`config.mk`:
```
export PLATFORM = asap7
export DESIGN_NAME = pp_accum_seq
export DESIGN_NICKNAME = d
export VERILOG_FILES = /design/src/rtl/pp_accum_seq.sv
export SDC_FILE = /design/constraint.sdc
export NUM_CORES = 1
export LEC_CHECK = 0
export BUFFER_PORTS_ARGS = -buffer_cell BUFx2_ASAP7_75t_R
export CAP_MARGIN = 5
export CORE_UTILIZATION = 50
export CORNER = BC
export DETAILED_ROUTE_END_ITERATION = 7
export HOLD_SLACK_MARGIN = 2.0
export PLACE_DENSITY = 0.75
export SLEW_MARGIN = 25
export SYNTH_ARGS = -nofsm -noshare
export SYNTH_HDL_FRONTEND = slang
export SYNTH_SLANG_ARGS = --single-unit
```
`constraint.sdc`:
```
# times in ps, capacitances in fF
create_clock -name clk -period 322 [get_ports clk]
set_input_delay 48.3 -clock clk [delete_from_list [all_inputs] [get_ports clk]]
set_output_delay 48.3 -clock clk [all_outputs]
set_load 0.5 [all_outputs]
```
`src/rtl/pp_accum_seq.sv`:
```
// Row-serial reducer for a WIDTH x WIDTH partial-product matrix (valid/ready in and out).
// Build option APPROX_LSB_EN: OR-compress the low APPROX_COLS product columns.
//
// state  | meaning
// -------+---------------------------------------------------------------
// S_IDLE | waiting for a matrix, pp_ready=1
// S_ACC  | adding one latched row per clock, row 0 first
// S_DONE | product presented, held until prod_ready
module pp_accum_seq #(
  parameter int WIDTH       = 6,
  parameter int APPROX_COLS = 4
) (
  input  logic                     clk,
  input  logic                     rst,
  input  logic [WIDTH*WIDTH-1:0]   pp_i,
  input  logic                     pp_valid,
  output logic                     pp_ready,
  output logic [2*WIDTH-1:0]       prod_o,
  output logic                     prod_valid,
  input  logic                     prod_ready,
  output logic                     busy
);

  localparam int PW = 2 * WIDTH;
  localparam int RW = $clog2(WIDTH + 1);

  typedef enum logic [1:0] {
    S_IDLE = 2'd0,
    S_ACC  = 2'd1,
    S_DONE = 2'd2
  } state_t;

  state_t                   state_q, state_d;
  logic [WIDTH*WIDTH-1:0]   mat_q;
  logic [PW-1:0]            acc_q;
  logic [PW-1:0]            prod_q;
  logic [RW-1:0]            row_q;
  logic [WIDTH-1:0]         row_bits;
  logic [PW-1:0]            row_shift;
  logic [PW-1:0]            acc_sum;
  logic                     last_row;

  assign row_bits  = mat_q[WIDTH*int'(row_q) +: WIDTH];
  assign row_shift = {{WIDTH{1'b0}}, row_bits} << row_q;
  assign last_row  = (row_q == RW'(WIDTH - 1));

`ifdef APPROX_LSB_EN
  // Low columns never carry into the upper field.
  assign acc_sum = {acc_q[PW-1:APPROX_COLS] + row_shift[PW-1:APPROX_COLS],
                    acc_q[APPROX_COLS-1:0] | row_shift[APPROX_COLS-1:0]};
`else
  assign acc_sum = acc_q + row_shift;
`endif

  always_comb begin
    state_d = state_q;
    case (state_q)
      S_IDLE: if (pp_valid)   state_d = S_ACC;
      S_ACC:  if (last_row)   state_d = S_DONE;
      S_DONE: if (prod_ready) state_d = S_IDLE;
      default:                state_d = S_IDLE;
    endcase
  end

  always_ff @(posedge clk) begin
    if (rst) begin
      state_q <= S_IDLE;
      mat_q   <= '0;
      acc_q   <= '0;
      prod_q  <= '0;
      row_q   <= '0;
    end else begin
      state_q <= state_d;
      case (state_q)
        S_IDLE: begin
          if (pp_valid) begin
            mat_q <= pp_i;
            acc_q <= '0;
            row_q <= '0;
          end
        end
        S_ACC: begin
          acc_q <= acc_sum;
          if (last_row) begin
            prod_q <= acc_sum;
            row_q  <= '0;
          end else begin
            row_q <= row_q + 1'b1;
          end
        end
        default: ;
      endcase
    end
  end

  // Handshake outputs depend on state only, so no path from prod_ready to pp_ready.
  assign pp_ready   = (state_q == S_IDLE);
  assign prod_valid = (state_q == S_DONE);
  assign busy       = (state_q != S_IDLE);
  assign prod_o     = prod_q;

endmodule
```
`asap7_excerpts/config.mk`:
```
# Excerpt of asap7/config.mk
# A value set with ?= is a default, which the design's own settings replace.
export DONT_USE_CELLS          = *x1p*_ASAP7* *xp*_ASAP7*
export DONT_USE_CELLS          += SDF* ICG*
export PLACE_DENSITY ?= 0.60
export MIN_ROUTING_LAYER       ?= M2
export MIN_CLK_ROUTING_LAYER   ?= M4
export MAX_ROUTING_LAYER       ?= M7
```
`asap7_excerpts/tech.lef`:
```
# Excerpt of asap7/lef/asap7_tech_1x_201209.lef
LAYER M2
  TYPE ROUTING ;
  DIRECTION HORIZONTAL ;
  WIDTH 0.018 ;
  PITCH 0.045 0.036 ;
END M2
LAYER M3
  TYPE ROUTING ;
  DIRECTION VERTICAL ;
  PITCH 0.036 ;
  WIDTH 0.018 ;
END M3
LAYER M4
  TYPE ROUTING ;
  DIRECTION HORIZONTAL ;
  PITCH 0.048 ;
  WIDTH 0.024 ;
END M4
LAYER M5
  TYPE ROUTING ;
  DIRECTION VERTICAL ;
  PITCH 0.048 ;
  WIDTH 0.024 ;
END M5
LAYER M6
  TYPE ROUTING ;
  DIRECTION HORIZONTAL ;
  PITCH 0.064 ;
  WIDTH 0.032 ;
END M6
LAYER M7
  TYPE ROUTING ;
  DIRECTION VERTICAL ;
  PITCH 0.064 ;
  WIDTH 0.032 ;
  TYPE ROUTING ;
  DIRECTION VERTICAL ;
END M7
# Excerpt of asap7/lef/asap7sc7p5t_28_R_1x_220121a.lef
SITE asap7sc7p5t
  CLASS CORE ;
  SIZE 0.054 BY 0.270 ;
END asap7sc7p5t
```
`asap7_excerpts/setRC.tcl`:
```
# Excerpt of asap7/setRC.tcl
# kohm/um and fF/um, for estimates until the routed wires are extracted.
set_layer_rc -layer M2 -resistance 4.62311E-02 -capacitance 1.84542E-01
set_layer_rc -layer M3 -resistance 3.63251E-02 -capacitance 1.53955E-01
set_layer_rc -layer M4 -resistance 2.03083E-02 -capacitance 1.89434E-01
set_layer_rc -layer M5 -resistance 1.93005E-02 -capacitance 1.71593E-01
set_layer_rc -layer M6 -resistance 1.18619E-02 -capacitance 1.76146E-01
set_layer_rc -layer M7 -resistance 1.25311E-02 -capacitance 1.47030E-01
set_wire_rc -signal -resistance 3.23151E-02 -capacitance 1.73323E-01
set_wire_rc -clock -resistance 5.13971E-02 -capacitance 1.44549E-01
```
`asap7_excerpts/cells.lib`:
```
/* Excerpt of the cell library that the flow read, with its values unchanged. Cells: for some kinds
   of gate, the type with the most total area after synthesis of the first run. Some cells of the
   worst setup path after synthesis of the first run are included. Delay tables are given for some
   arcs of that path, cut to the rows and columns near its slews and loads. Where several tables fit
   an arc's edges, the slowest sets its delay; tables that set no delay on this path are left out.
   The other tables are samples, cut to their first index points. Units and nominal conditions, the
   same in each file, are given once. Everything else is left out. */
/* asap7/lib/NLDM/asap7sc7p5t_AO_RVT_FF_nldm_211120.lib.gz */
library (asap7sc7p5t_AO_RVT_FF_nldm_211120) {
  delay_model : table_lookup;
  capacitive_load_unit (1,ff);
  leakage_power_unit : "1pW";
  time_unit : "1ps";
  voltage_unit : "1V";
  nom_temperature : 0;
  nom_voltage : 0.77;
  operating_conditions (PVT_0P77V_0C) {
    process : 1;
    temperature : 0;
    voltage : 0.77;
  }
  lu_table_template (delay_template_7x7_x1) {
    variable_1 : input_net_transition;
    variable_2 : total_output_net_capacitance;
  }
  cell (AO21x1_ASAP7_75t_R) {
    area : 0.08748;
    leakage_power () {
      value : 82.0151;
    }
    pin (Y) {
      direction : output;
      function : "(A1 * A2) + (B)";
      max_capacitance : 46.08;
    }
    pin (A1) {
      direction : input;
      capacitance : 0.620008;
    }
    pin (A2) {
      direction : input;
      capacitance : 0.634173;
    }
    pin (B) {
      direction : input;
      capacitance : 0.634463;
    }
  }
  cell (AOI221x1_ASAP7_75t_R) {
    area : 0.20412;
    pin (Y) {
      direction : output;
      function : "(!A1 * !B1 * !C) + (!A1 * !B2 * !C) + (!A2 * !B1 * !C) + (!A2 * !B2 * !C)";
      max_capacitance : 46.08;
      timing () {
        related_pin : "B2";
        timing_sense : negative_unate;
        timing_type : combinational;
        when : "(A1 * !A2 * B1 * !C)";
        cell_fall (delay_template_7x7_x1) {
          index_1 ("10, 20, 40");
          index_2 ("2.88, 5.76, 11.52");
          values ( \
            "19.9878, 31.5429, 54.5359", \
            "21.9005, 33.4932, 56.5512", \
            "25.5331, 37.5434, 60.5905" \
          );
        }
      }
    }
    pin (A1) {
      direction : input;
      capacitance : 0.975663;
    }
    pin (A2) {
      direction : input;
      capacitance : 0.929709;
    }
    pin (B1) {
      direction : input;
      capacitance : 0.978058;
    }
    pin (B2) {
      direction : input;
      capacitance : 0.937198;
    }
    pin (C) {
      direction : input;
      capacitance : 0.953341;
    }
  }
}
/* asap7/lib/NLDM/asap7sc7p5t_INVBUF_RVT_FF_nldm_220122.lib.gz */
library (asap7sc7p5t_INVBUF_RVT_FF_nldm_211120) {
  lu_table_template (delay_template_7x7_x1) {
    variable_1 : input_net_transition;
    variable_2 : total_output_net_capacitance;
  }
  cell (INVx1_ASAP7_75t_R) {
    area : 0.04374;
    pin (Y) {
      direction : output;
      function : "!A";
      max_capacitance : 46.08;
      timing () {
        related_pin : "A";
        timing_sense : negative_unate;
        timing_type : combinational;
        cell_fall (delay_template_7x7_x1) {
          index_1 ("20, 40");
          index_2 ("1.44, 2.88, 5.76");
          values ( \
            "10.1602, 14.3589, 21.2492", \
            "13.0167, 18.6943, 27.2499" \
          );
        }
      }
    }
    pin (A) {
      direction : input;
      capacitance : 0.683716;
    }
  }
}
/* asap7/lib/NLDM/asap7sc7p5t_OA_RVT_FF_nldm_211120.lib.gz */
library (asap7sc7p5t_OA_RVT_FF_nldm_211120) {
  lu_table_template (delay_template_7x7_x1) {
    variable_1 : input_net_transition;
    variable_2 : total_output_net_capacitance;
  }
  power_lut_template (power_template_7x7_x1) {
    variable_1 : input_transition_time;
    variable_2 : total_output_net_capacitance;
  }
  cell (OA211x2_ASAP7_75t_R) {
    area : 0.11664;
    leakage_power () {
      value : 109.87;
    }
    pin (Y) {
      direction : output;
      function : "(A1 * B * C) + (A2 * B * C)";
      max_capacitance : 92.16;
      internal_power () {
        related_pin : "C";
        when : "(!A1 * A2 * B)";
        rise_power (power_template_7x7_x1) {
          index_1 ("5, 10");
          index_2 ("1.44, 2.88");
          values ( \
            "0.241871, 0.248194", \
            "0.239628, 0.245737" \
          );
        }
      }
    }
    pin (A1) {
      direction : input;
      capacitance : 0.541166;
    }
    pin (A2) {
      direction : input;
      capacitance : 0.570419;
    }
    pin (B) {
      direction : input;
      capacitance : 0.437017;
    }
    pin (C) {
      direction : input;
      capacitance : 0.447261;
    }
  }
  cell (OAI21x1_ASAP7_75t_R) {
    area : 0.11664;
    pin (Y) {
      direction : output;
      function : "(!A1 * !A2) + (!B)";
      max_capacitance : 46.08;
      timing () {
        related_pin : "A1";
        timing_sense : negative_unate;
        timing_type : combinational;
        cell_rise (delay_template_7x7_x1) {
          index_1 ("40, 80");
          index_2 ("0.72, 1.44");
          values ( \
            "15.0582, 18.0923", \
            "19.9028, 23.8258" \
          );
        }
      }
    }
    pin (A1) {
      direction : input;
      capacitance : 1.23921;
    }
    pin (A2) {
      direction : input;
      capacitance : 1.07892;
    }
    pin (B) {
      direction : input;
      capacitance : 1.37889;
    }
  }
}
/* asap7/lib/NLDM/asap7sc7p5t_SIMPLE_RVT_FF_nldm_211120.lib.gz */
library (asap7sc7p5t_SIMPLE_RVT_FF_nldm_250407) {
  lu_table_template (delay_template_7x7) {
    variable_1 : input_net_transition;
    variable_2 : total_output_net_capacitance;
  }
  cell (AND4x1_ASAP7_75t_R) {
    area : 0.10206;
    pin (Y) {
      direction : output;
      function : "(A * B * C * D)";
      max_capacitance : 46.08;
      timing () {
        related_pin : "B";
        timing_sense : positive_unate;
        timing_type : combinational;
        cell_rise (delay_template_7x7) {
          index_1 ("10, 20, 40");
          index_2 ("0.72, 1.44");
          values ( \
            "21.2481, 24.134", \
            "23.2168, 26.0965", \
            "26.3191, 29.2817" \
          );
        }
      }
    }
    pin (A) {
      direction : input;
      capacitance : 0.65759;
    }
    pin (B) {
      direction : input;
      capacitance : 0.613859;
    }
    pin (C) {
      direction : input;
      capacitance : 0.612111;
    }
    pin (D) {
      direction : input;
      capacitance : 0.630056;
    }
  }
  cell (FAx1_ASAP7_75t_R) {
    area : 0.20412;
    pin (CON) {
      direction : output;
      function : "(!A * !B) + (!A * !CI) + (!B * !CI)";
      max_capacitance : 46.08;
      timing () {
        related_pin : "B";
        timing_sense : negative_unate;
        timing_type : combinational;
        when : "(!A * CI)";
        cell_rise (delay_template_7x7) {
          index_1 ("5, 10, 20");
          index_2 ("0.72, 1.44, 2.88");
          values ( \
            "14.9759, 18.8182, 26.2972", \
            "16.3148, 20.2073, 27.7432", \
            "19.2649, 23.1567, 30.7468" \
          );
        }
      }
    }
    pin (SN) {
      direction : output;
      function : "(A * B * !CI) + (A * !B * CI) + (!A * B * CI) + (!A * !B * !CI)";
      max_capacitance : 46.08;
    }
    pin (A) {
      direction : input;
      capacitance : 2.04328;
    }
    pin (B) {
      direction : input;
      capacitance : 2.24198;
    }
    pin (CI) {
      direction : input;
      capacitance : 1.65129;
    }
  }
  cell (NAND2x1_ASAP7_75t_R) {
    area : 0.08748;
    cell_leakage_power : 73.0228;
    leakage_power () {
      value : 73.0228;
    }
    pin (Y) {
      direction : output;
      function : "(!A) + (!B)";
      max_capacitance : 46.08;
      timing () {
        related_pin : "A";
        timing_sense : negative_unate;
        timing_type : combinational;
        cell_rise (delay_template_7x7) {
          index_1 ("10, 20, 40");
          index_2 ("2.88, 5.76");
          values ( \
            "15.3268, 23.0008", \
            "18.764, 26.4519", \
            "24.8797, 33.49" \
          );
        }
      }
    }
    pin (A) {
      direction : input;
      capacitance : 1.07898;
    }
    pin (B) {
      direction : input;
      capacitance : 1.08055;
    }
  }
}
/* asap7/lib/NLDM/asap7sc7p5t_SEQ_RVT_FF_nldm_220123.lib */
library (asap7sc7p5t_SEQ_RVT_FF_nldm_220123) {
  power_lut_template (passive_power_template_7x1) {
    variable_1 : input_transition_time;
  }
  cell (DFFHQNx1_ASAP7_75t_R) {
    area : 0.2916;
    leakage_power () {
      value : 150.698;
    }
    pin (QN) {
      direction : output;
      function : "IQN";
      max_capacitance : 46.08;
    }
    pin (CLK) {
      direction : input;
      capacitance : 0.52201;
      internal_power () {
        when : "(!D * !QN)";
        fall_power (passive_power_template_7x1) {
          index_1 ("5, 10, 20");
          values ( \
            "0.729938, 0.724046, 0.718802" \
          );
        }
      }
    }
    pin (D) {
      direction : input;
      capacitance : 0.62135;
    }
    ff (IQN,IQNN) {
      clocked_on : "CLK";
      next_state : "!D";
    }
  }
}
```
### Use of the excerpt's cells after synthesis of the first run

Cells by type:

| cell type | count | area of all instances (um^2) |
|---|---|---|
| DFFHQNx1 | 65 | 18.954 |
| OA211x2 | 57 | 6.648 |
| NAND2x1 | 49 | 4.287 |
| AO21x1 | 40 | 3.499 |
| INVx1 | 50 | 2.187 |
| OAI21x1 | 7 | 0.816 |
| AND4x1 | 6 | 0.612 |
| AOI221x1 | 3 | 0.612 |
| FAx1 | 1 | 0.204 |
| other types (31) | 182 | 20.033 |
| all cells | 460 | 57.853 |

### Cell delays on the worst setup path before layout of the first run

Ideal clock, no wire load.

| launch | value |
|---|---|
| path type | reg2reg |
| launch clock arrival | 0.0 ps |

Arc by arc:

| cell type | pins | transitions | input slew (ps) | output load (fF) | cell delay (ps) | arrival at the output (ps) |
|---|---|---|---|---|---|---|
| DFFHQNx1 | CLK -> QN | rise -> rise | 0.0 | 5.06 | 47.9 | 47.9 |
| INVx1 | A -> Y | rise -> fall | 38.1 | 5.40 | 25.6 | 73.5 |
| AND2x4 | A -> Y | fall -> fall | 33.4 | 6.16 | 25.3 | 98.8 |
| NAND2x1 | A -> Y | fall -> rise | 11.8 | 3.65 | 18.0 | 116.8 |
| AOI21x1 | A1 -> Y | rise -> fall | 27.2 | 2.24 | 14.9 | 131.7 |
| FAx1 | B -> CON | fall -> rise | 18.9 | 1.63 | 23.8 | 155.5 |
| INVx1 | A -> Y | rise -> fall | 34.8 | 2.01 | 14.4 | 169.9 |
| AOI221x1 | A2 -> Y | fall -> rise | 17.7 | 0.49 | 12.1 | 182.0 |
| AO32x1 | B1 -> Y | rise -> rise | 13.1 | 1.50 | 22.1 | 204.2 |
| AOI221x1 | B2 -> Y | rise -> fall | 14.5 | 4.78 | 28.5 | 232.6 |
| OAI21x1 | A1 -> Y | fall -> rise | 55.1 | 1.13 | 18.8 | 251.4 |
| AND5x1 | D -> Y | rise -> rise | 22.3 | 0.89 | 31.8 | 283.2 |
| AO211x2 | B -> Y | rise -> rise | 13.4 | 3.67 | 23.6 | 306.8 |
| AND4x1 | B -> Y | rise -> rise | 16.0 | 0.60 | 22.0 | 328.7 |
| OR3x2 | B -> Y | rise -> rise | 9.8 | 0.62 | 12.3 | 341.0 |

| end of the path | value |
|---|---|
| arrival time | 341.0 ps |
| required time | 307.1 ps |
| setup slack | -33.9 ps |

==> impl_metrics.env, run 1 <==
export IMPL_drt_pass1_iterations=3
export IMPL_synthTopCellsByCount="DFFHQNx1, OA211x2, INVx1"
export IMPL_fin_tns_setup_ps=-39.3
export IMPL_drc_errors=0
export IMPL_postSynthAreaPerCell_um2=0.126
export IMPL_hold_ws_ps=16.2
export IMPL_clk_pin_slew_ps=16
export IMPL_rsz0062_at_grt="true"
export IMPL_slew_limit_headroom=0.640
export IMPL_gp_congestion=0.583
export IMPL_failed_checks="setup timing"
export IMPL_ys_ff_latch=65
export IMPL_syn_cell_area_um2=57.9
export IMPL_cts_buffers=9
export IMPL_die_h_um=12.8
export IMPL_netlist_area_leader_share=0.328
export IMPL_synthToLayoutAreaGrowth_pct=16.1
export IMPL_io_pins=55
export IMPL_synth_area_top_cells="DFFHQNx1, OA211x2, NAND2x1, AO21x1, AND2x2"
export IMPL_synthCells=460
export IMPL_post_route_period_util=1.05
export IMPL_die_w_um=12.8
export IMPL_finalClockSkew_ps=3.34
export IMPL_drv_slew=0
export IMPL_root_buffer="BUFx4"
export IMPL_async_flop_share=0
export IMPL_ir_drop_v=0.00347
export IMPL_antenna_left=0
export IMPL_internal_power_uw=528
export IMPL_clockBufferDepth=2
export IMPL_hp_class="in2reg"
export IMPL_ys_flop_type="DFFHQNx1"
export IMPL_setup_viol=5
export IMPL_yosysTopAreaCell="DFFHQNx1"
export IMPL_core_um2=113
export IMPL_h_tree_depth=3
export IMPL_pwr_share_seq=0.461
export IMPL_rows=39
export IMPL_setup_worst_path_end_class="flop"
export IMPL_combPwrFrac=0.238
export IMPL_grt_pass1_vias=4055
export IMPL_cts_tree="built"
export IMPL_outcome="complete, but fails checks"
export IMPL_pre_cts_slack_ps=-17.9
export IMPL_io_buffers=54
export IMPL_syn_nets=501
export IMPL_cp_max_fo=5
export IMPL_hold_viol_final=0
export IMPL_grt_max_degree=38
export IMPL_drt_initial_drc_count=81
export IMPL_cap_violations=0
export IMPL_wl_per_cell_um=1.86
export IMPL_overflow=0
export IMPL_synth_seq_area_share=0.328
export IMPL_drt_total_wl_mm=1.15
export IMPL_power_density_nw_per_um2=10900
export IMPL_pwr_share_clk=0.301
export IMPL_leakagePower_nw=44.9
export IMPL_p_sw_frac=0.280
export IMPL_path_class="reg2reg"
export IMPL_power_switching_uw=205
export IMPL_fmax_mhz=2970
export IMPL_via_per_inst=6.88
export IMPL_antennaDiodeCount=0
export IMPL_ys_types=40
export IMPL_power_uw=733
export IMPL_initial_utilization=0.514
export IMPL_grt_pass1_wl_mm=1.84
export IMPL_drive_gt1_frac=0.464
export IMPL_yosys_warnings=1
export IMPL_clock_latency_ps=48
export IMPL_yosysMostFrequentCell="DFFHQNx1"
export IMPL_cp_data_arrival_time_ps=378
export IMPL_fin_ws_ps=-15.2
export IMPL_layout_nets=576
export IMPL_critPathRequiredTime_ps=363
export IMPL_grt_total_usage=0.0884
export IMPL_dpl_hpwl_um=877
export IMPL_vias=4244
export IMPL_period_needed_ps=337
export IMPL_cts_hold_buffers=0
export IMPL_dieArea_um2=163
export IMPL_cts_sinks=65
export IMPL_start_kind="flop"
export IMPL_worst_pin_slew_ps=115
## path summary, 6_finish.rpt
kind | start | endpoint | slack [ps] | cells past startpoint
max | row_q[0]$_SDFFE_PP0P_ | prod_o[10]$_SDFFE_PP0P_ | -15 | 14
min | rst | state_q[1]$_SDFFE_PP0P_ | 16 | 2
max reg2reg | row_q[0]$_SDFFE_PP0P_ | prod_o[10]$_SDFFE_PP0P_ | -15 | 14
min reg2reg | prod_o[4]$_SDFFE_PP0P_ | prod_o[4]$_SDFFE_PP0P_ | 49 | 2
## sequential cells by signal, indices dropped and copies added (netlist names)
signal	cells
mat_q	36
acc_q	12
state_q	2
prod_o	12
row_q	3
## layout make-up
| type | instances | area [um2] |
|---|---|---|
| Timing Repair Buffer | 95 | 7.79 |
| Inverter | 50 | 2.22 |
| Clock inverter | 2 | 0.146 |
| Fill cell | 606 | 45.4 |
| Clock buffer | 13 | 1.46 |
| Multi-Input combinational cell | 314 | 34.3 |
| Sequential cell | 65 | 19.0 |
| Tap cell | 78 | 2.27 |
## routing by layer
layer	track usage	up-vias	routed length, um
M1	-	1749	-
M2	0.192	2251	449
M3	0.172	209	556
M4	0.0406	35	105
M5	0.0298	0	38
M6	0	0	0
M7	0	-	0
## worst max-delay path, cell delays in order, from the launching register on
cell	delay (ps)
DFFHQNx1	47
AND2x4	21
OA211x2	26
AOI21x1	14
AOI21x1	11
FAx1	24
INVx1	14
AOI221x1	13
AO32x1	22
AOI221x1	28
OAI21x1	18
AND5x1	32
AO211x2	23
AND4x1	23
OR3x2	13
## what timing repair did
action                                  in CTS  in global routing
gates resized for setup                      2                  6
setup buffers                                2                  0
hold endpoints to repair                     0                  0
endpoints found under the setup margin       8                 12
pin swaps                                    2                  7
## power groups by stage
stage               clock (mW)  combinational, mW  sequential [mW]
global route             0.234              0.181            0.338
global placement             0              0.170            0.348
detailed placement           0              0.171            0.348
finish                   0.221              0.174            0.338
CTS                      0.223              0.173            0.338
floorplan                    0              0.141            0.345
## per-stage QoR
stage | cell area (um2) | std cells | utilization
2_1_floorplan | 58.0 | 460 | -
3_3_place_gp | 65.0 | 600 | 0.577
3_5_place_dp | 65.0 | 600 | 0.577
4_1_cts | 66.8 | 617 | 0.594
5_1_grt | 67.2 | 617 | 0.597
6_report | 67.2 | 617 | 0.597
## cell usage in the layout, fill, tap and decap left out, drive strengths merged, types with 6 or more instances in the layout
cell,n
AND4,6
NOR2,23
INV,52
AND3,8
BUF,108
OR2,6
OR3,11
AND2,30
OAI21,7
DFFHQN,65
NAND2,49
XNOR2,13
OA211,57
AO32,8
OA21,12
AOI21,6
AO21,40
## cell families (layout without fill, tap and decap cells)
kind of cell,after synthesis,count (layout),share of synthesized area
xor gates and xnor gates,17,17,0.0474
adders and majority gates,5,5,0.0126
DFF,65,65,0.328
buffers and inverters,81,160,0.0842
AOI/OAI and AO/OA,151,151,0.306
and+or+nand+nor,141,141,0.223
Power figures use the tool's default switching activity.
==> run 2: changes to the inputs <==
- ABC_AREA: unset -> 1
- GPL_TIMING_DRIVEN: unset -> 1
- PLACE_DENSITY: 0.75 -> 0.74
==> run 2 against run 1 <==
The flow now finishes without violations. Worst setup slack improved by 23 ps. Critical path type unchanged. Critical endpoint is now acc_q[9]$_SDFFE_PP0P_. Die area rose by 19%. Clock skew barely moved.
==> impl_metrics.env, run 2 <==
export IMPL_slew_limit_headroom=0.557
export IMPL_largest_register="mat_q"
export IMPL_start_kind="flop"
export IMPL_core_um2=138
export IMPL_wl_per_cell_um=1.70
export IMPL_rsz0062_at_grt="true"
export IMPL_cts_sinks=65
export IMPL_synth_seq_area_share=0.267
export IMPL_hold_viol_final=0
export IMPL_via_per_inst=6.58
export IMPL_dieArea_um2=194
export IMPL_mostFrequentLayoutCell="AOI21x1"
export IMPL_largest_reg_flops=36
export IMPL_clockBufferDepth=2
export IMPL_cp_num_buf_inv=3
export IMPL_antennaDiodeCount=0
export IMPL_slowest_stage="DFFHQNx1"
export IMPL_gp_congestion=0.586
export IMPL_dpl_hpwl_mm=1.00
export IMPL_crit_top_cell="OAI21x1"
export IMPL_setup_worst_path_end_class="flop"
export IMPL_postSynthAreaPerCell_um2=0.120
export IMPL_yosysMostFrequentCell="AOI21x1"
export IMPL_die_w_um=13.9
export IMPL_crit_chain="BUFx10 -> OAI21x1 -> NOR2x1 -> OAI21x1 -> AOI21x1 -> OAI21x1 -> AOI21x1 -> OAI21x1 -> INVx2 -> AOI21x1 -> INVx1 -> AO21x2 -> NAND2x2 -> NAND2x1 -> NOR2x1 -> OAI21x1 -> AOI21x1"
export IMPL_outcome="finished clean"
export IMPL_path_class="reg2reg"
export IMPL_synth_area_top_cells="DFFHQNx1, AOI21x1, OAI21x1, OA21x2, NOR2x1"
export IMPL_p_sw_frac=0.319
export IMPL_ir_drop_v=0.00421
export IMPL_timing_critical_path_max_delay_family="compound AO/OA/AOI/OAI gates"
export IMPL_cts_buffers=9
export IMPL_setup_viol=0
export IMPL_internal_power_uw=587
export IMPL_io_pins=55
export IMPL_yosys_warnings=1
export IMPL_synthTopCellsByCount="AOI21x1, INVx1, DFFHQNx1"
export IMPL_cap_violations=0
export IMPL_pwr_share_clk=0.350
export IMPL_die_h_um=13.9
export IMPL_cp_data_arrival_time_ps=349
export IMPL_max_stage_delay_ps=51
export IMPL_async_flop_share=0
export IMPL_r2r_start="row_q[1]$_SDFFE_PP0P_"
export IMPL_drive_gt1_frac=0.344
export IMPL_h_tree_depth=3
export IMPL_antenna_left=0
export IMPL_drv_slew=0
export IMPL_combPwrFrac=0.254
export IMPL_initial_utilization=0.515
export IMPL_critPathRequiredTime_ps=357
export IMPL_worst_pin_slew_ps=142
export IMPL_ys_ff_latch=65
export IMPL_cts_hold_buffers=0
export IMPL_grt_max_degree=61
export IMPL_syn_cell_area_um2=71.0
export IMPL_startpoint="row_q[1]$_SDFFE_PP0P_"
export IMPL_grt_pass1_vias=4752
export IMPL_drt_initial_drc_count=76
export IMPL_drc_errors=0
export IMPL_root_buffer="BUFx4"
export IMPL_clock_latency_ps=49
export IMPL_overflow=0
export IMPL_drt_total_wl_mm=1.25
export IMPL_pwr_share_seq=0.397
export IMPL_post_route_period_util=0.976
export IMPL_yosysTopAreaCell="DFFHQNx1"
export IMPL_synthToLayoutAreaGrowth_pct=10.9
export IMPL_fin_cells=738
export IMPL_period_needed_ps=314
export IMPL_hp_class="in2reg"
export IMPL_drt_pass1_iterations=3
export IMPL_leakagePower_nw=51.0
export IMPL_synthCells=594
export IMPL_dp_cells=719
export IMPL_grt_pass1_wl_mm=2.16
export IMPL_fmax_mhz=3180
export IMPL_syn_nets=635
export IMPL_cts_tree="built"
export IMPL_io_buffers=54
export IMPL_grt_total_usage=0.0850
export IMPL_finalClockSkew_ps=3.31
export IMPL_min_from="pp_i[20]"
export IMPL_power_density_nw_per_um2=10900
export IMPL_layout_cells_most_common_list="AOI21x1, INVx1, OAI21x1, DFFHQNx1, OA21x2"
export IMPL_power_switching_uw=275
export IMPL_cp_max_fo=27
export IMPL_vias=4853
export IMPL_rows=43
export IMPL_layout_nets=688
export IMPL_ys_types=41
export IMPL_clk_pin_slew_ps=19
export IMPL_power_uw=862
export IMPL_ys_flop_type="DFFHQNx1"
export IMPL_netlist_area_leader_share=0.267
[run 2: timing repair]
| item | CTS | global route |
|---|---|---|
| gates resized for setup | 0 | 7 |
| endpoints found under the setup margin | 1 | 10 |
| cloned | 0 | 0 |
| pin swaps | 0 | 6 |
| setup buffers | 1 | 2 |
[run 2: worst paths after layout]
kind,cells past startpoint,endpoint,slack (ps)
worst max-delay path,17,acc_q[9]$_SDFFE_PP0P_,8
worst min-delay path,2,mat_q[20]$_SDFFE_PP0P_,12
worst max register to register,17,acc_q[9]$_SDFFE_PP0P_,8
worst min register to register,2,prod_o[9]$_SDFFE_PP0P_,46
[run 2: metal layers]
layer,vias to the layer above,track usage,wire length [um]
M4,34,0.0267,89
M6,0,0,0
M2,2615,0.190,515
M3,168,0.167,609
M1,2036,-,-
M5,0,0.0308,39
M7,-,0,0
[run 2: cell type report]
cell class	instances	area [um2]
clock buffers	12	1.91
clock inverters	4	0.642
fillers	719	59.2
inverters	88	4.18
multi-input cells	406	44.1
flip-flops and latches	65	19.0
well taps	86	2.51
repair buffers	77	6.44
[run 2: metrics by stage]
stage	cell area [um2]	hold WS (ps)	setup WS (ps)	util	setup TNS, ps
floorplan	71.0	44.1	20.7	-	0
global placement	75.6	45.4	6.39	0.548	0
detailed placement	75.6	45.5	0.994	0.548	0
CTS	78.3	11.3	5.89	0.568	0
global route	78.8	8.84	-3.02	0.571	-8.00
finish	78.8	12.3	7.75	0.571	0
[run 2: power by group through the flow]
stage | Combinational, mW | Sequential [mW] | Clock (mW)
4_1_cts | 0.216 | 0.342 | 0.304
3_5_place_dp | 0.214 | 0.354 | 0
6_report | 0.219 | 0.342 | 0.301
5_1_grt | 0.229 | 0.343 | 0.313
2_1_floorplan | 0.199 | 0.351 | 0
3_3_place_gp | 0.211 | 0.354 | 0
[run 2: cell families after synthesis]
group,after synthesis,synth area share
AOI/OAI and AO/OA,238,0.370
xor gates and xnor gates,11,0.0250
adders and majority gates,2,0.00472
buffers and inverters,123,0.113
DFF,65,0.267
and+or+nand+nor,155,0.220
==> run 3: changes to the inputs <==
- BUFFER_PORTS_ARGS: -buffer_cell BUFx2_ASAP7_75t_R -> -buffer_cell BUFx3_ASAP7_75t_R
==> run 3 against run 2 <==
Clock skew down 0.12 ps. Clock power up 16%. Die area unchanged. Non-clock buffer count up 4.
==> impl_metrics.env, run 3 (synthesis results as in run 2) <==
export IMPL_outcome="finished clean"
export IMPL_r2r_start="row_q[0]$_SDFFE_PP0P_"
export IMPL_ir_drop_v=0.00397
export IMPL_max_stage_delay_ps=48
export IMPL_slew_limit_headroom=0.558
export IMPL_h_tree_depth=3
export IMPL_post_route_period_util=0.995
export IMPL_power_density_nw_per_um2=11400
export IMPL_grt_total_usage=0.0853
export IMPL_critPathRequiredTime_ps=358
export IMPL_antennaDiodeCount=0
export IMPL_fin_tns_setup_ps=0
export IMPL_setup_viol=0
export IMPL_drt_initial_drc_count=63
export IMPL_leakagePower_nw=53.7
export IMPL_slowest_stage="DFFHQNx2"
export IMPL_grt_pass1_wl_mm=2.15
export IMPL_layout_cells_most_common_list="AOI21x1, INVx1, BUFx3"
export IMPL_grt_max_degree=61
export IMPL_m4_length_um=101
export IMPL_pwr_share_seq=0.373
export IMPL_wl_m3_um=624
export IMPL_largest_reg_flops=36
export IMPL_gp_congestion=0.567
export IMPL_reg2reg_depth=15
export IMPL_setup_worst_path_end_class="flop"
export IMPL_hold_viol_final=0
export IMPL_hold_ws_ps=11.9
export IMPL_worst_r2r_endpoint="prod_o[4]$_SDFFE_PP0P_"
export IMPL_worst_pin_slew_ps=141
export IMPL_crit_chain="BUFx6f -> NOR2x1 -> OAI21x1 -> AOI21x1 -> OAI21x1 -> AOI21x1 -> AND2x2 -> FAx1 -> NOR2x1 -> INVx1 -> AOI21x1 -> AO21x1 -> AO21x1 -> OR2x2 -> AOI21x1"
export IMPL_fmax_mhz=3120
export IMPL_clockBufferDepth=2
export IMPL_drc_errors=0
export IMPL_rows=43
export IMPL_dpl_hpwl_um=999
export IMPL_via_per_inst=6.54
export IMPL_internal_power_uw=649
export IMPL_vias=4858
export IMPL_crit_top_cell="AOI21x1"
export IMPL_period_needed_ps=320
export IMPL_core_um2=138
export IMPL_power_switching_uw=269
export IMPL_cp_max_fo=20
export IMPL_cts_buffers=9
export IMPL_rsz0062_at_grt="true"
export IMPL_cts_sinks=65
export IMPL_cap_violations=0
export IMPL_die_h_um=13.9
export IMPL_clock_latency_ps=48
export IMPL_path_class="reg2reg"
export IMPL_dieArea_um2=194
export IMPL_pwr_share_clk=0.379
export IMPL_clk_pin_slew_ps=18
export IMPL_layout_nets=693
export IMPL_initial_utilization=0.515
export IMPL_wl_per_cell_um=1.72
export IMPL_cts_tree="built"
export IMPL_synthToLayoutAreaGrowth_pct=13.3
export IMPL_cp_data_arrival_time_ps=356
export IMPL_io_pins=55
export IMPL_antenna_left=0
export IMPL_crit_path_end="prod_o[4]$_SDFFE_PP0P_"
export IMPL_drt_pass1_iterations=3
export IMPL_finalClockSkew_ps=3.19
export IMPL_fin_ws_ps=1.71
export IMPL_io_buffers=54
export IMPL_drive_gt1_frac=0.352
export IMPL_p_sw_frac=0.293
export IMPL_wl_m2_um=519
export IMPL_rrSetupSlack_ps=2
export IMPL_pre_cts_slack_ps=-0.0250
export IMPL_hp_class="in2reg"
export IMPL_combPwrFrac=0.248
export IMPL_largest_register="mat_q"
export IMPL_root_buffer="BUFx4"
export IMPL_drv_slew=0
export IMPL_overflow=0
export IMPL_die_w_um=13.9
export IMPL_mostFrequentLayoutCell="AOI21x1"
export IMPL_grt_pass1_vias=4661
export IMPL_start_kind="flop"
export IMPL_drt_total_wl_mm=1.28
export IMPL_power_uw=918
export IMPL_startpoint="row_q[0]$_SDFFE_PP0P_"
## run 3: changes by cell type in the layout (fill, tap and decap cells not counted), moves of 2 or more
cell,change
BUFx3,+55
NOR2x2,+2
INVx5,-2
NOR2x1,-2
BUFx2,-53
## run 3: through the flow
stage	instance area, um2	cells	util
2_1_floorplan	71.0	594	-
6_report	80.5	743	0.583
4_1_cts	79.3	736	0.575
3_5_place_dp	76.5	719	0.555
5_1_grt	80.5	743	0.583
3_3_place_gp	76.5	719	0.555
## run 3: worst min-delay path by stage
stage                            startpoint                       to  slack [ps]  cells after the start
floorplan           prod_o[10]$_SDFFE_PP0P_  prod_o[10]$_SDFFE_PP0P_          44                      2
global placement     prod_o[7]$_SDFFE_PP0P_   prod_o[7]$_SDFFE_PP0P_          46                      2
detailed placement   prod_o[9]$_SDFFE_PP0P_   prod_o[9]$_SDFFE_PP0P_          46                      2
CTS                                pp_i[31]   mat_q[31]$_SDFFE_PP0P_          10                      2
global route                       pp_i[19]   mat_q[19]$_SDFFE_PP0P_           8                      2
finish                             pp_i[13]   mat_q[13]$_SDFFE_PP0P_          12                      2
## run 3: power by group through the flow
| stage | logic, mW | registers (mW) | clock network (mW) |
|---|---|---|---|
| 6_report | 0.228 | 0.343 | 0.348 |
| 3_3_place_gp | 0.218 | 0.353 | 0 |
| 3_5_place_dp | 0.220 | 0.353 | 0 |
| 5_1_grt | 0.237 | 0.343 | 0.362 |
| 4_1_cts | 0.220 | 0.343 | 0.351 |
| 2_1_floorplan | 0.199 | 0.351 | 0 |
## run 3: worst max-delay path: cells and delay by family (launching register included)
family | cells | cell delay (ps)
adders and majority gates | 1 | 24
DFF | 1 | 48
and+or+nand+nor | 4 | 75
buffers and inverters | 2 | 34
AOI/OAI and AO/OA | 8 | 115
## run 3: cell type report
class                      instances  area, um2
clock buffer                      14       2.58
clock inverter                     2      0.190
fill                             724       57.5
inverter                          88       4.18
multi-input combinational        406       44.2
sequential                        65       19.0
tap                               86       2.51
timing repair buffer              81       7.71
timing repair inverter             1     0.0875
## run 3: repair_timing
action                                  4_1_cts  5_1_grt
pin swaps                                     1       11
resized for setup                             0       12
setup buffers                                 1        4
hold buffers                                  0        0
endpoints found under the setup margin        1       14
cloned                                        0        3
## run 3: layer usage
metal / up-vias / track usage / share of wire
M5: 0 / 0.0293 / 0.027
M6: 0 / 0 / 0
M7: - / 0 / 0
M4: 32 / 0.0259 / 0.079
M3: 213 / 0.165 / 0.49
M1: 2047 / - / -
M2: 2566 / 0.197 / 0.41
